File: src/rtl/dec_sample_fifo_if.sv
// Sample-FIFO bus: producer strobe/data in, valid/ready drain out, status flags.
interface dec_sample_fifo_if #(
  parameter int unsigned WIDTH = 8,
  parameter int unsigned DEPTH = 4
);
  localparam int unsigned FW = $clog2(DEPTH) + 1;

  logic [WIDTH-1:0] sum_in;
  logic             sum_stb;
  logic [WIDTH-1:0] out_data;
  logic             out_valid;
  logic             out_ready;
  logic [FW-1:0]    fill;
  logic             overflow;
  logic             ovf_clr;

  // FIFO side
  modport slave (
    input  sum_in, sum_stb, out_ready, ovf_clr,
    output out_data, out_valid, fill, overflow
  );

  // Producer/consumer side
  modport master (
    output sum_in, sum_stb, out_ready, ovf_clr,
    input  out_data, out_valid, fill, overflow
  );
endinterface

File: src/rtl/dec_sample_fifo.sv
// Captures strobed decimated sums, right-shifts them, and buffers them in a
// first-word-fall-through FIFO drained by valid/ready. Drops on full are
// flagged by a sticky overflow bit.
module dec_sample_fifo #(
  parameter int unsigned WIDTH = 8,
  parameter int unsigned DEPTH = 4,
  parameter int unsigned SHIFT = 0
) (
  input  logic              clk,
  input  logic              rst,
  dec_sample_fifo_if.slave  bus
);
  localparam int unsigned AW = $clog2(DEPTH);
  localparam int unsigned FW = AW + 1;

  logic [WIDTH-1:0] mem_q [DEPTH];
  logic [AW-1:0]    wr_ptr_q, wr_ptr_d;
  logic [AW-1:0]    rd_ptr_q, rd_ptr_d;
  logic [FW-1:0]    fill_q, fill_d;
  logic             valid_q, valid_d;
  logic             ovf_q, ovf_d;
  logic             full, push, pop, drop;

  // Handshake decode and next-state for pointers, occupancy and flags
  always_comb begin
    full     = (fill_q == FW'(DEPTH));
    pop      = valid_q & bus.out_ready;
    // A pop in the same cycle frees the slot a full-FIFO push needs.
    push     = bus.sum_stb & (~full | pop);
    drop     = bus.sum_stb & full & ~pop;
    wr_ptr_d = wr_ptr_q;
    rd_ptr_d = rd_ptr_q;
    fill_d   = fill_q;
    ovf_d    = ovf_q;
    if (push) wr_ptr_d = wr_ptr_q + AW'(1);
    if (pop)  rd_ptr_d = rd_ptr_q + AW'(1);
    if (push && !pop)      fill_d = fill_q + FW'(1);
    else if (pop && !push) fill_d = fill_q - FW'(1);
    if (drop)             ovf_d = 1'b1;
    else if (bus.ovf_clr) ovf_d = 1'b0;
    valid_d  = (fill_d != '0);
  end

  // Control state register with synchronous reset
  always_ff @(posedge clk) begin
    if (rst) begin
      wr_ptr_q <= '0;
      rd_ptr_q <= '0;
      fill_q   <= '0;
      valid_q  <= 1'b0;
      ovf_q    <= 1'b0;
    end else begin
      wr_ptr_q <= wr_ptr_d;
      rd_ptr_q <= rd_ptr_d;
      fill_q   <= fill_d;
      valid_q  <= valid_d;
      ovf_q    <= ovf_d;
    end
  end

  // Sample storage; contents need no reset since valid gates the output
  always_ff @(posedge clk) begin
    if (!rst && push) mem_q[wr_ptr_q] <= bus.sum_in >> SHIFT;
  end

  // Head-of-FIFO output, forced to zero when empty
  always_comb begin
    bus.out_data  = valid_q ? mem_q[rd_ptr_q] : '0;
    bus.out_valid = valid_q;
    bus.fill      = fill_q;
    bus.overflow  = ovf_q;
  end
endmodule

File: src/flat_wrapper.sv
// flat-port wrapper written by rule: the top's interface ports become plain ports
module dec_sample_fifo_flat 
#(
  parameter int unsigned WIDTH = 8,
  parameter int unsigned DEPTH = 4,
  parameter int unsigned SHIFT = 0
)
  (clk, rst, bus_sum_in, bus_sum_stb, bus_out_ready, bus_ovf_clr, bus_out_data, bus_out_valid, bus_fill, bus_overflow);
  dec_sample_fifo_if #(.WIDTH(WIDTH), .DEPTH(DEPTH)) bus_i ();
  input  logic clk;
  input  logic rst;
  input wire logic [$bits(bus_i.sum_in)-1:0] bus_sum_in;
  input wire logic [$bits(bus_i.sum_stb)-1:0] bus_sum_stb;
  input wire logic [$bits(bus_i.out_ready)-1:0] bus_out_ready;
  input wire logic [$bits(bus_i.ovf_clr)-1:0] bus_ovf_clr;
  output wire logic [$bits(bus_i.out_data)-1:0] bus_out_data;
  output wire logic [$bits(bus_i.out_valid)-1:0] bus_out_valid;
  output wire logic [$bits(bus_i.fill)-1:0] bus_fill;
  output wire logic [$bits(bus_i.overflow)-1:0] bus_overflow;
  assign bus_i.sum_in = bus_sum_in;
  assign bus_i.sum_stb = bus_sum_stb;
  assign bus_i.out_ready = bus_out_ready;
  assign bus_i.ovf_clr = bus_ovf_clr;
  assign bus_out_data = bus_i.out_data;
  assign bus_out_valid = bus_i.out_valid;
  assign bus_fill = bus_i.fill;
  assign bus_overflow = bus_i.overflow;
  dec_sample_fifo #(.WIDTH(WIDTH), .DEPTH(DEPTH), .SHIFT(SHIFT)) u_core (.clk(clk), .rst(rst), .bus(bus_i));
endmodule
File: config.mk
export PLATFORM = asap7
export DESIGN_NAME = dec_sample_fifo_flat
export DESIGN_NICKNAME = d
export VERILOG_FILES = /design/src/rtl/dec_sample_fifo_if.sv /design/src/rtl/dec_sample_fifo.sv /design/src/flat_wrapper.sv
export SDC_FILE = /design/constraint.sdc
export NUM_CORES = 1
export LEC_CHECK = 0
export BUFFER_PORTS_ARGS = -buffer_cell BUFx2_ASAP7_75t_R
export CAP_MARGIN = 30
export CORE_UTILIZATION = 45
export CORNER = WC
export DETAILED_ROUTE_END_ITERATION = 10
export PLACE_DENSITY = 0.69
export SLEW_MARGIN = 20
export SYNTH_ARGS = -nofsm -noshare
export SYNTH_HDL_FRONTEND = slang
export SYNTH_SLANG_ARGS = --single-unit
File: constraint.sdc
# times in ps, capacitances in fF
create_clock -name clk -period 480 [get_ports clk]
set_clock_uncertainty 20 [all_clocks]
set_input_delay 96 -clock clk [delete_from_list [all_inputs] [get_ports clk]]
set_output_delay 96 -clock clk [all_outputs]
set_load 0.5 [all_outputs]
# Word-level counts from Yosys, hierarchy flattened
# Memories as Yosys holds them, arrays and structs flattened. A register that Yosys moved wholly into a read port is not among the register bits.
# Cells that the tools add are included.
# totals
in_bits	13
n_memories	1
romBits	0
wordCells	35
latch_bits	0
mem_bits_rw	32
output_inout_bits	13
reg_bits	9
# mem_list
memory	depth	width	read_ports	rd_clocked_by_memory_dff	wr	line	rtl
u_core.mem_q	4	8	1	1	1	dec_sample_fifo.sv:16	logic [WIDTH-1:0] mem_q [DEPTH];
# classes
muxes	9
multipliers	0
magnitude_cmp	0
n_shift	0
n_bitwise	7
n_addsub	4
div_mod_pow	0
reduce_logical	8
n_eq_ne	1
# ops
op	n
two-way mux 8 bit	1
two-way mux 3 bit	2
adder 2 x 1 -> 2 bit, second input constant	2
bitwise AND 1 bit	4
two-way mux 1 bit	4
two-way mux 2 bit	2
adder 3 x 1 -> 3 bit, second input constant	1
equality test 3 bit, second input constant	1
logical AND 1 bit	3
logical NOT 1 bit	3
nonzero test 3 bit	1
subtractor 3 x 1 -> 3 bit, second input constant	1
inverter 1 bit	2
nonzero test 2 bit	1
bitwise OR 1 bit	1

# Longest topological paths before layout
# Gate-level depths: netlist of run 1.
# depth
depth_word	9
mapped_depth	7
depth_no_buf	4

# Worst setup path after synthesis of run 1
# No wires, ideal clock.
# synth_path
kind	reg2out
startpoint	reg with a tool-made name
endpoint	out bus_out_data[0]
required_ps	364.0
stages_incl_launch_ff	5
arrival_ps	269.6
path_slack_ps	94.4
path_buffers	1
cell_sequence	DFFHQNx1 -> BUFx2 -> NAND2x1 -> OA211x2 -> OA21x2
# synth_lines
element	line	rtl
end: declaration	flat_wrapper.sv:16	output wire logic [$bits(bus_i.out_data)-1:0] bus_out_data;

==> out/metrics.cfg, run 1 <==
[critical_path]
setup.worst_path.class=register to output port
reg2reg_depth=5
crit-reg2reg-launch=u_core.bus.fill[2]$_SDFF_PP0_
critPathSlowestCell=DFFHQNx2
worst-path-buf-inv=2
crit-reg2reg-capture=u_core.mem_q[1][3]$_DFFE_PP_
path_cells=BUFx12f -> NAND2x1 -> OA211x2 -> OA21x2 -> BUFx2
crit_fanout=32
slowest_delay_ps=100
critPathLaunchType=register
critical_path_arrival_ps=372
required_ps=364
path_delay_family=flip-flops
reg2reg_slack_ps=73
endpoint_kind=output port

[synthesis]
synth_fa_ha_area_frac=0
yosys.area.top_type=DFFHQNx1
synthArstFlopShare=0
ys.flop_type=DFFHQNx1
synth_simple_gate_area_frac=0.218
netlist_area_sq_um=31.6
ys_warn_count=1
synth_compound_area_frac=0.252
yosysUniqueCellTypes=30
synthesis.instances=251
post-synth-top-count-cell=DFFHQNx1
synth_xor_area_frac=0.0101
synth-seq-cells=43
synth_top_area_frac=0.396
synth_comb_area_leader=compound AO/OA/AOI/OAI gates
seq_area_frac_synth=0.396
synthTopCellsByArea=DFFHQNx1 40%, OA21x2 11%, OR3x1 8.3%, OA211x2 7.0%, INVx1 5.7%
synth_nets=264
avgSynthCellArea_sq_um=0.126
synth_common_cells=43 x DFFHQNx1, 41 x INVx1, 33 x OA21x2

[die]
start_util=0.469
chipHeight_microns=10.4
core-area_sq_um=67.4
dieArea_sq_um=108
io_pins=26
fp-row-count=30
die_x_microns=10.4

[routing]
drc=0
wl_m3_microns=272
drt-total-wl_microns=549
viasPerCell=6.30
dr_wl_m4_microns=45
wl_per_cell_microns=1.63
drtIter0Drc=55
drtAntennaViolNets=0
vias=2117
dr.pass1.iters=3
wl_m2_microns=219

[pwr]
powerDensity_nw_per_um2=7090
ir_worst_vdd_mv=1.87
p_switching_mw=0.0660
intPower_mw=0.180
power_mw=0.246
p_leak_nw=417
pwr-share-seq=0.539
pwr-share-clk=0.167
p_comb_frac=0.294
switching_share=0.268

[finish]
antennaDiodeCount=0
nets=288
fillCellCount=399
syn_to_final_growth_pct=9.77
drive_gt1_frac=0.388

[sta]
whs_ps=22.3
setup_viol_count_final=8
relSlewSlack=0.507
hold_viol=0
tightest_slew_ps=158
fmax_mhz=2050
period_minus_slack_ps=488
period_share=1.02
slew_viol_final=0
worst_slack_ps=-8.22
rsz0062_at_grt=yes

[grt]
grt_use_total=0.0639
grt_max_degree=33
overflow=0
grt_pass1_wl_microns=881
grt_pass1_vias=1937

[placement]
port_buffers=25
dp_hpwl_microns=408
place_congestion=0.528

[worst_hold_path]
min-delay-start=bus_ovf_clr
hp-class=primary input to register
hold_end=u_core.bus.overflow$_SDFFE_PP0P_
holdPathStages=3

[cts]
cts_buffers=5
clk_pin_slew_ps=58
clockBufferDepth=2
cts_htree_levels=2
clk-insertion-delay-late_ps=80
cts_setup_buffers=0
cts_root_buf=BUFx2
cts.sinks=43
cts_tree=done

[job]
cap_viol_max_count=0

[status]
violations=setup timing
status=complete, but fails checks

==> cell families (layout without fill, tap and decap cells) <==
kind of cell	after synthesis	after routing
and+or+nand+nor	75	75
AOI/OAI and AO/OA	73	73
buffers and inverters	58	83
DFF	43	43
xor gates and xnor gates	2	2
==> worst register-to-register path, stage by stage, from the launching register on <==
cell	delay [ps]
DFFHQNx1	131
INVx4	26
OA211x2	60
BUFx5	60
NOR2x2	44
OA21x2	46
==> worst max path at each step <==
| stage | endpoint | depth (start not counted) | start |
|---|---|---|---|
| finish | bus_out_data[7] | 5 | register |
| global route | bus_out_data[7] | 5 | register |
| CTS | bus_out_data[3] | 5 | register |
| detailed placement | u_core.mem_q[3][7]$_DFFE_PP_ | 6 | bus_sum_stb |
| global placement | u_core.mem_q[3][7]$_DFFE_PP_ | 6 | bus_sum_stb |
| floorplan | bus_out_data[0] | 4 | register |
==> routing by layer <==
| layer | share of wire | global-route usage |
|---|---|---|
| M7 | 0 | 0 |
| M6 | 0 | 0 |
| M5 | 0.020 | 0.0155 |
| M4 | 0.082 | 0.0245 |
| M3 | 0.50 | 0.129 |
| M2 | 0.40 | 0.140 |
==> state kept, by name, indices dropped and copies added, names as in the netlist, named ones only <==
| name | flops |
|---|---|
| u_core.mem_q | 32 |
| u_core.bus.fill | 3 |
| u_core.rd_ptr_q | 2 |
| u_core.wr_ptr_q | 2 |
| u_core.bus.out_valid | 1 |
| u_core.bus.overflow | 1 |
==> cell usage in the layout (no fill, tap or decap), drive strengths merged, types with 5 or more instances in the layout <==
cell type	Yosys	layout
DFFHQN	43	43
INV	43	43
BUF	15	40
OA21	33	33
OR3	30	30
OA211	19	19
NAND2	18	18
AND3	13	13
AO21	11	11
NOR2	5	5
==> final cells by class <==
type / count / area, sq um / share of cell area
multi-input cells: 150 / 15.2 / 0.439
clock buffers: 8 / 0.671 / 0.0193
well taps: 60 / 1.75 / 0.0504
flip-flops and latches: 43 / 12.6 / 0.362
inverters: 43 / 1.94 / 0.0559
repair buffers: 32 / 2.57 / 0.0739
==> power by group through the flow <==
| stage | Sequential (mW) | Clock (mW) | Combinational (mW) |
|---|---|---|---|
| after global routing | 0.134 | 0.0444 | 0.0767 |
| after global placement | 0.136 | 0 | 0.0714 |
| after floorplan | 0.135 | 0 | 0.0633 |
| after detailed placement | 0.136 | 0 | 0.0718 |
| final | 0.133 | 0.0411 | 0.0724 |
| after CTS | 0.133 | 0.0419 | 0.0724 |
==> timing repair <==
action,in CTS,in global routing
cloned,0,0
endpoints found under the setup margin,8,8
gates resized for setup,3,1
hold buffers,0,0
==> through the flow <==
| step | cell area [sq um] | instances | TNS (ps) | utilization | worst slack (ps) |
|---|---|---|---|---|---|
| after floorplan | 31.6 | 251 | 0 | - | 94.4 |
| after global placement | 33.8 | 328 | 0 | 0.502 | 64.1 |
| after detailed placement | 33.8 | 328 | 0 | 0.502 | 63.4 |
| after CTS | 34.7 | 336 | -26.4 | 0.515 | -5.30 |
| after global routing | 34.7 | 336 | -167 | 0.515 | -25.6 |
| final | 34.7 | 336 | -34.8 | 0.515 | -8.22 |
Power figures use the tool's default switching activity.
==> run 2, diff against run 1 <==
--- a/config.mk
+++ b/config.mk
@@ -11,6 +11,7 @@
 export CORNER = WC
 export DETAILED_ROUTE_END_ITERATION = 10
 export PLACE_DENSITY = 0.69
+export RECOVER_POWER = 50
 export SLEW_MARGIN = 20
 export SYNTH_ARGS = -nofsm -noshare
 export SYNTH_HDL_FRONTEND = slang
==> constraint.sdc (replaced) <==
# times in ps, capacitances in fF
create_clock -name clk -period 590 [get_ports clk]
set_clock_uncertainty 20 [all_clocks]
set_input_delay 118 -clock clk [delete_from_list [all_inputs] [get_ports clk]]
set_output_delay 118 -clock clk [all_outputs]
set_load 0.5 [all_outputs]
==> run 2 against run 1 <==
  * The run now ends clean
  * Die area is the same
  * First-iteration DRC count up 75%
  * Critical path depth down 2
  * Utilization shrank 1.4 points
  * Sequential power decreased by 18%
  * Power shrank 18%
  * Largest power group unchanged
  * Highest routed layer unchanged
==> out/metrics.cfg, run 2 (synthesized netlist as in run 1, its figures left out) <==
[status]
status=finished clean

[critical_path]
crit-reg2reg-capture=u_core.mem_q[1][5]$_DFFE_PP_
reg2reg_slack_ps=124  ; +51 ps
slowest_delay_ps=188  ; +88 ps
endpoint_kind=output port
required_ps=452  ; +88 ps
worst-path-buf-inv=1  ; -1
reg2reg_depth=4  ; -1
critical_path_arrival_ps=430  ; +58 ps
critPathLaunchType=register
crit-reg2reg-launch=u_core.bus.fill[1]$_SDFF_PP0_
crit_fanout=32  ; unchanged
path_cells=OA211x2 -> OA21x2 -> BUFx2
path_delay_family=flip-flops
cp.depth=3  ; -2
critPathSlowestCell=DFFHQNx3
setup.worst_path.class=register to output port
endpoint=bus_out_data[7]

[finish]
fin_util=0.502  ; -0.0136
drive_gt1_frac=0.357  ; -0.0308
layout_common_cells=42 x DFFHQNx1, 41 x INVx1, 33 x OA21x2, 32 x BUFx2, 30 x OR3x1
nets=281  ; -2.4%
final_area_sq_um=33.8  ; -2.6%
stdcell_count=329  ; -2.1%
antennaDiodeCount=0  ; unchanged
fillCellCount=376  ; -5.8%
syn_to_final_growth_pct=6.87
largest-register=u_core.mem_q
largest_reg_flops=32  ; unchanged
final_common_cell=DFFHQNx1

[placement]
place_inst=321  ; -2.1%
dp_hpwl_microns=398  ; -2.4%
place_congestion=0.519  ; -1.6%
placed_area_sq_um=33.2  ; -1.8%
port_buffers=25  ; unchanged

[grt]
grt_max_degree=33  ; unchanged
grt_pass1_wl_microns=902  ; +2.4%
grt_pass1_vias=1891  ; -2.4%
overflow=0  ; unchanged
grt_use_total=0.0665  ; +0.00264

[routing]
wl_m3_microns=266  ; -2.2%
dr_wl_m4_microns=46  ; +2.2%
top_layer=M5
wl_per_cell_microns=1.74  ; +6.8%
wl_m2_microns=251  ; +15%
dr.pass1.iters=4  ; +1
drt-total-wl_microns=574  ; +4.6%
vias=2101  ; -0.76%
drtAntennaViolNets=0  ; unchanged
drtIter0Drc=96  ; +75%
viasPerCell=6.39  ; +1.4%
drc=0  ; unchanged

[cts]
cts_root_buf=BUFx2
cts_tree=done
cts_buffers=5  ; unchanged
cts_setup_buffers=0  ; unchanged
clk-insertion-delay-late_ps=81  ; about the same
clockBufferDepth=2  ; unchanged
clk_pin_slew_ps=59  ; about the same
cts.sinks=43  ; unchanged
cts_htree_levels=2  ; unchanged

[sta]
slew_viol_final=0  ; unchanged
rsz0062_at_grt=no
setup_viol_count_final=0  ; -8
tightest_slew_ps=170  ; +12.0 ps
fmax_mhz=1760
fin_tns_setup_ps=0  ; +34.8 ps
hold_viol=0  ; unchanged
period_minus_slack_ps=568
relSlewSlack=0.469  ; -0.0375
period_share=0.963

[pwr]
p_leak_nw=394  ; -5.7%
ir_worst_vdd_mv=1.32  ; -29%
powerDensity_nw_per_um2=5940  ; -16%

[die]
fp-row-count=30  ; unchanged
core-area_sq_um=67.4  ; unchanged
dieArea_sq_um=108  ; unchanged
io_pins=26  ; unchanged
start_util=0.469  ; unchanged
die_x_microns=10.4  ; unchanged
chipHeight_microns=10.4  ; unchanged

[worst_hold_path]
hp-class=primary input to register

[job]
cap_viol_max_count=0  ; unchanged

-- run 2: repair_timing --
item                                    in CTS  in global routing
endpoints found under the setup margin       0                  6
gates resized for setup                      0                  1
hold buffers                                 0                  0
-- run 2: layout make-up --
class,instances,area (sq um),area share
Clock buffer,8,0.714,0.0211
Timing Repair Buffer,25,1.82,0.0539
Multi-Input combinational cell,150,15.0,0.444
Inverter,43,1.94,0.0574
Tap cell,60,1.75,0.0518
Sequential cell,43,12.6,0.372
-- run 2: layer usage --
metal / GRT usage / up-vias
M7: 0 / -
M1: - / 880
M6: 0 / 0
M4: 0.0238 / 17
M3: 0.126 / 96
M5: 0.0162 / 0
M2: 0.157 / 1108
-- run 2: through the flow --
stage	total power, mW	setup slack [ps]	hold WS (ps)
2_1_floorplan	0.162	182	77.1
6_report	0.201	22.0	46.3
3_3_place_gp	0.168	119	80.3
3_5_place_dp	0.168	117	80.4
5_1_grt	0.208	10.4	39.9
4_1_cts	0.202	16.5	44.6
-- run 2: tightest hold or removal path, cell delays in order --
cell and delay, ps:
BUFx2 18, OR2x2 25, AOI21x1 12
-- run 2: report_power, final --
part,switching (mW),internal (mW),total [mW]
logic,0.0220,0.0332,0.0555
clock network,0.0209,0.0149,0.0358
registers,0.0103,0.0990,0.109
total,0.0532,0.147,0.201
-- run 2: worst min path at each step --
stage	from	endpoint	slack, ps	cells past startpoint
3_3_place_gp	u_core.bus.overflow$_SDFFE_PP0P_	u_core.bus.overflow$_SDFFE_PP0P_	80	2
3_5_place_dp	u_core.mem_q[3][0]$_DFFE_PP_	u_core.mem_q[3][0]$_DFFE_PP_	80	2
5_1_grt	bus_ovf_clr	u_core.bus.overflow$_SDFFE_PP0P_	40	3
6_report	bus_ovf_clr	u_core.bus.overflow$_SDFFE_PP0P_	46	3
2_1_floorplan	u_core.rd_ptr_q[0]$_SDFFE_PP0P_	register	77	2
4_1_cts	bus_ovf_clr	u_core.bus.overflow$_SDFFE_PP0P_	45	3
==> run 3, diff against run 2 <==
--- a/config.mk
+++ b/config.mk
@@ -5,12 +5,13 @@
 export SDC_FILE = /design/constraint.sdc
 export NUM_CORES = 1
 export LEC_CHECK = 0
+export ABC_AREA = 1
 export BUFFER_PORTS_ARGS = -buffer_cell BUFx2_ASAP7_75t_R
 export CAP_MARGIN = 30
 export CORE_UTILIZATION = 45
 export CORNER = WC
 export DETAILED_ROUTE_END_ITERATION = 10
-export PLACE_DENSITY = 0.69
+export PLACE_DENSITY = 0.68
 export RECOVER_POWER = 50
 export SLEW_MARGIN = 20
 export SYNTH_ARGS = -nofsm -noshare
==> run 3 against run 2 <==
  * Largest power group unchanged
  * Sequential power hardly changed
  * Maximum frequency grew 5.6%
  * Worst hold slack worse by 16 ps
  * Largest cell class unchanged
  * Wire length grew 10%
==> out/metrics.cfg, run 3 <==
[placement]
place_congestion=0.532  ; +2.5%
port_buffers=25  ; unchanged
place_inst=349  ; +8.7%
dp_hpwl_microns=441  ; +11%

[critical_path]
path_cells=INVx1 -> AO21x1 -> AO21x1 -> AOI21x1 -> BUFx2
slowest_delay_ps=95  ; -94 ps
required_ps=452  ; about the same
crit_fanout=16  ; -50%
crit-reg2reg-capture=u_core.mem_q[0][2]$_DFFE_PP_
critPathSlowestCell=INVx1
cp_common_cell=AO21x1
path_delay_family=buffers and inverters
worst-path-buf-inv=2  ; +1
critical_path_arrival_ps=400  ; -30 ps
setup.worst_path.class=register to output port
endpoint_kind=output port
reg2reg_depth=6  ; +2
crit-reg2reg-launch=u_core.bus.fill[1]$_SDFF_PP0_
critPathLaunchType=register
reg2reg_slack_ps=113  ; -11 ps

[die]
fp-row-count=31  ; +3.3%
core-area_sq_um=71.9  ; +6.7%
dieArea_sq_um=113  ; +4.9%
start_util=0.467  ; -0.00245
io_pins=26  ; unchanged
chipHeight_microns=10.6  ; +2.4%
die_x_microns=10.6  ; +2.4%

[worst_hold_path]
hp-class=primary input to register
holdPathStages=2  ; -1
min-delay-start=rst
hold_end=u_core.bus.out_valid$_SDFF_PP0_

[synthesis]
synth_top_area_frac=0.374  ; -0.0229
ys_warn_count=1  ; unchanged
synth_common_cells=56 x AO21x1, 43 x DFFHQNx1, 32 x INVx1
yosys.area.top_type=DFFHQNx1
netlist_area_sq_um=33.6  ; +6.1%
seq_area_frac_synth=0.374  ; -0.0229
synth_nets=282  ; +6.8%
post-synth-top-count-cell=AO21x1
synthTopCellsByArea=DFFHQNx1 37%, AO21x1 15%, OAI21x1 7.0%, OR3x1 6.5%, NAND2x1 6.3%
yosysUniqueCellTypes=24  ; -20%
ys.flop_type=DFFHQNx1
avgSynthCellArea_sq_um=0.125  ; -0.97%
synthesis.instances=269  ; +7.2%
synth-seq-cells=43  ; unchanged
synthArstFlopShare=0  ; unchanged

[finish]
antennaDiodeCount=0  ; unchanged
final_common_cell=AO21x1
fin_util=0.511  ; +0.00973
drive_gt1_frac=0.220  ; -0.137
stdcell_count=357  ; +8.5%
largest_reg_flops=32  ; unchanged
nets=307  ; +9.3%
syn_to_final_growth_pct=9.51
largest-register=u_core.mem_q
layout_common_cells=56 x AO21x1, 43 x DFFHQNx1, 37 x BUFx2, 33 x INVx1, 25 x OR3x1

[grt]
use_m3=0.139  ; +0.0131
grt_pass1_wl_mm=1.02  ; +13%
overflow=0  ; unchanged
grtUsagem2=0.159  ; +0.00156
grt_pass1_vias=2185  ; +16%
busiest_layer=M2
grt_use_total=0.0721  ; +0.00556
gr-usage-m4=0.0310  ; +0.00721
grt_max_degree=18  ; -45%

[cts]
hold_buffers=0  ; unchanged
post_cts_resized=0  ; unchanged
cts_tree=done
cts.sinks=43  ; unchanged
clk-insertion-delay-late_ps=84  ; +3 ps
clockBufferDepth=2  ; unchanged
cts_root_buf=BUFx2
cts_buffers=5  ; unchanged
cts_htree_levels=2  ; unchanged
cts_setup_buffers=0  ; unchanged
clk_pin_slew_ps=63  ; +3 ps

[routing]
drc=0  ; unchanged
wl_m2_microns=244  ; -2.8%
drt-total-wl_microns=633  ; +10%
wl_m3_microns=306  ; +15%
drtIter0Drc=22  ; -77%
dr_wl_m4_microns=63  ; +37%
wl_per_cell_microns=1.77  ; +1.6%
dr.pass1.iters=3  ; -1
vias=2330  ; +11%
drtAntennaViolNets=0  ; unchanged
viasPerCell=6.53  ; +2.2%

[pwr]
p_leak_nw=398  ; +1.2%
ir_worst_vdd_mv=1.38  ; +4.5%
powerDensity_nw_per_um2=6210  ; +4.6%
power_mw=0.228  ; +14%

[sta]
slew_viol_final=0  ; unchanged
period_share=0.911  ; -0.0512
hold_viol=0  ; unchanged
setup_viol_count_final=0  ; unchanged
tightest_slew_ps=221  ; +51.2 ps
period_minus_slack_ps=538  ; -30.2 ps
relSlewSlack=0.309  ; -0.160
fin_tns_setup_ps=0  ; unchanged
fmax_mhz=1860  ; +5.6%
whs_ps=30.4  ; -15.9 ps
rsz0062_at_grt=no

[job]
cap_viol_max_count=0  ; unchanged

[status]
status=finished clean

==> run 3: final cells by class <==
class / count / area [sq um]
Clock buffer: 8 / 0.671
Fill cell: 392 / 35.1
Inverter: 34 / 1.52
Multi-Input combinational cell: 179 / 18.0
Sequential cell: 43 / 12.5
Tap cell: 62 / 1.81
Timing Repair Buffer: 31 / 2.26
==> run 3: cells by family after synthesis <==
| logic type | count (synthesis) | synth area share |
|---|---|---|
| and+or+nand+nor | 83 | 0.252 |
| xor gates and xnor gates | 2 | 0.00956 |
| DFF | 43 | 0.374 |
| buffers and inverters | 47 | 0.0873 |
| AOI/OAI and AO/OA | 94 | 0.278 |
==> run 3: through the flow <==
stage	instance area (sq um)	worst slack, ps
2_1_floorplan	33.6	153
3_3_place_gp	36.2	74.0
3_5_place_dp	36.2	67.4
4_1_cts	36.9	53.9
5_1_grt	36.8	33.8
6_report	36.8	52.3
==> run 3: worst max-delay path by stage <==
stage                   from  slack, ps  cells past startpoint                      endpoint
4_1_cts             register         54                      5               bus_out_data[7]
5_1_grt             register         34                      5               bus_out_data[7]
2_1_floorplan  bus_out_ready        153                      9  u_core.mem_q[2][6]$_DFFE_PP_
6_report            register         52                      5               bus_out_data[7]
3_5_place_dp   bus_out_ready         67                      9  u_core.mem_q[0][2]$_DFFE_PP_
3_3_place_gp   bus_out_ready         74                      9  u_core.mem_q[0][4]$_DFFE_PP_
==> run 3: power breakdown <==
group          switching, mW  internal [mW]
clock network         0.0217         0.0129
registers             0.0118          0.100
logic                 0.0419         0.0396
==> run 3: metal layers <==
layer,vias to the layer above,share of wire
M7,-,0
M6,0,0
M5,0,0.028
M4,22,0.10
M3,128,0.48
M2,1243,0.39
M1,937,-
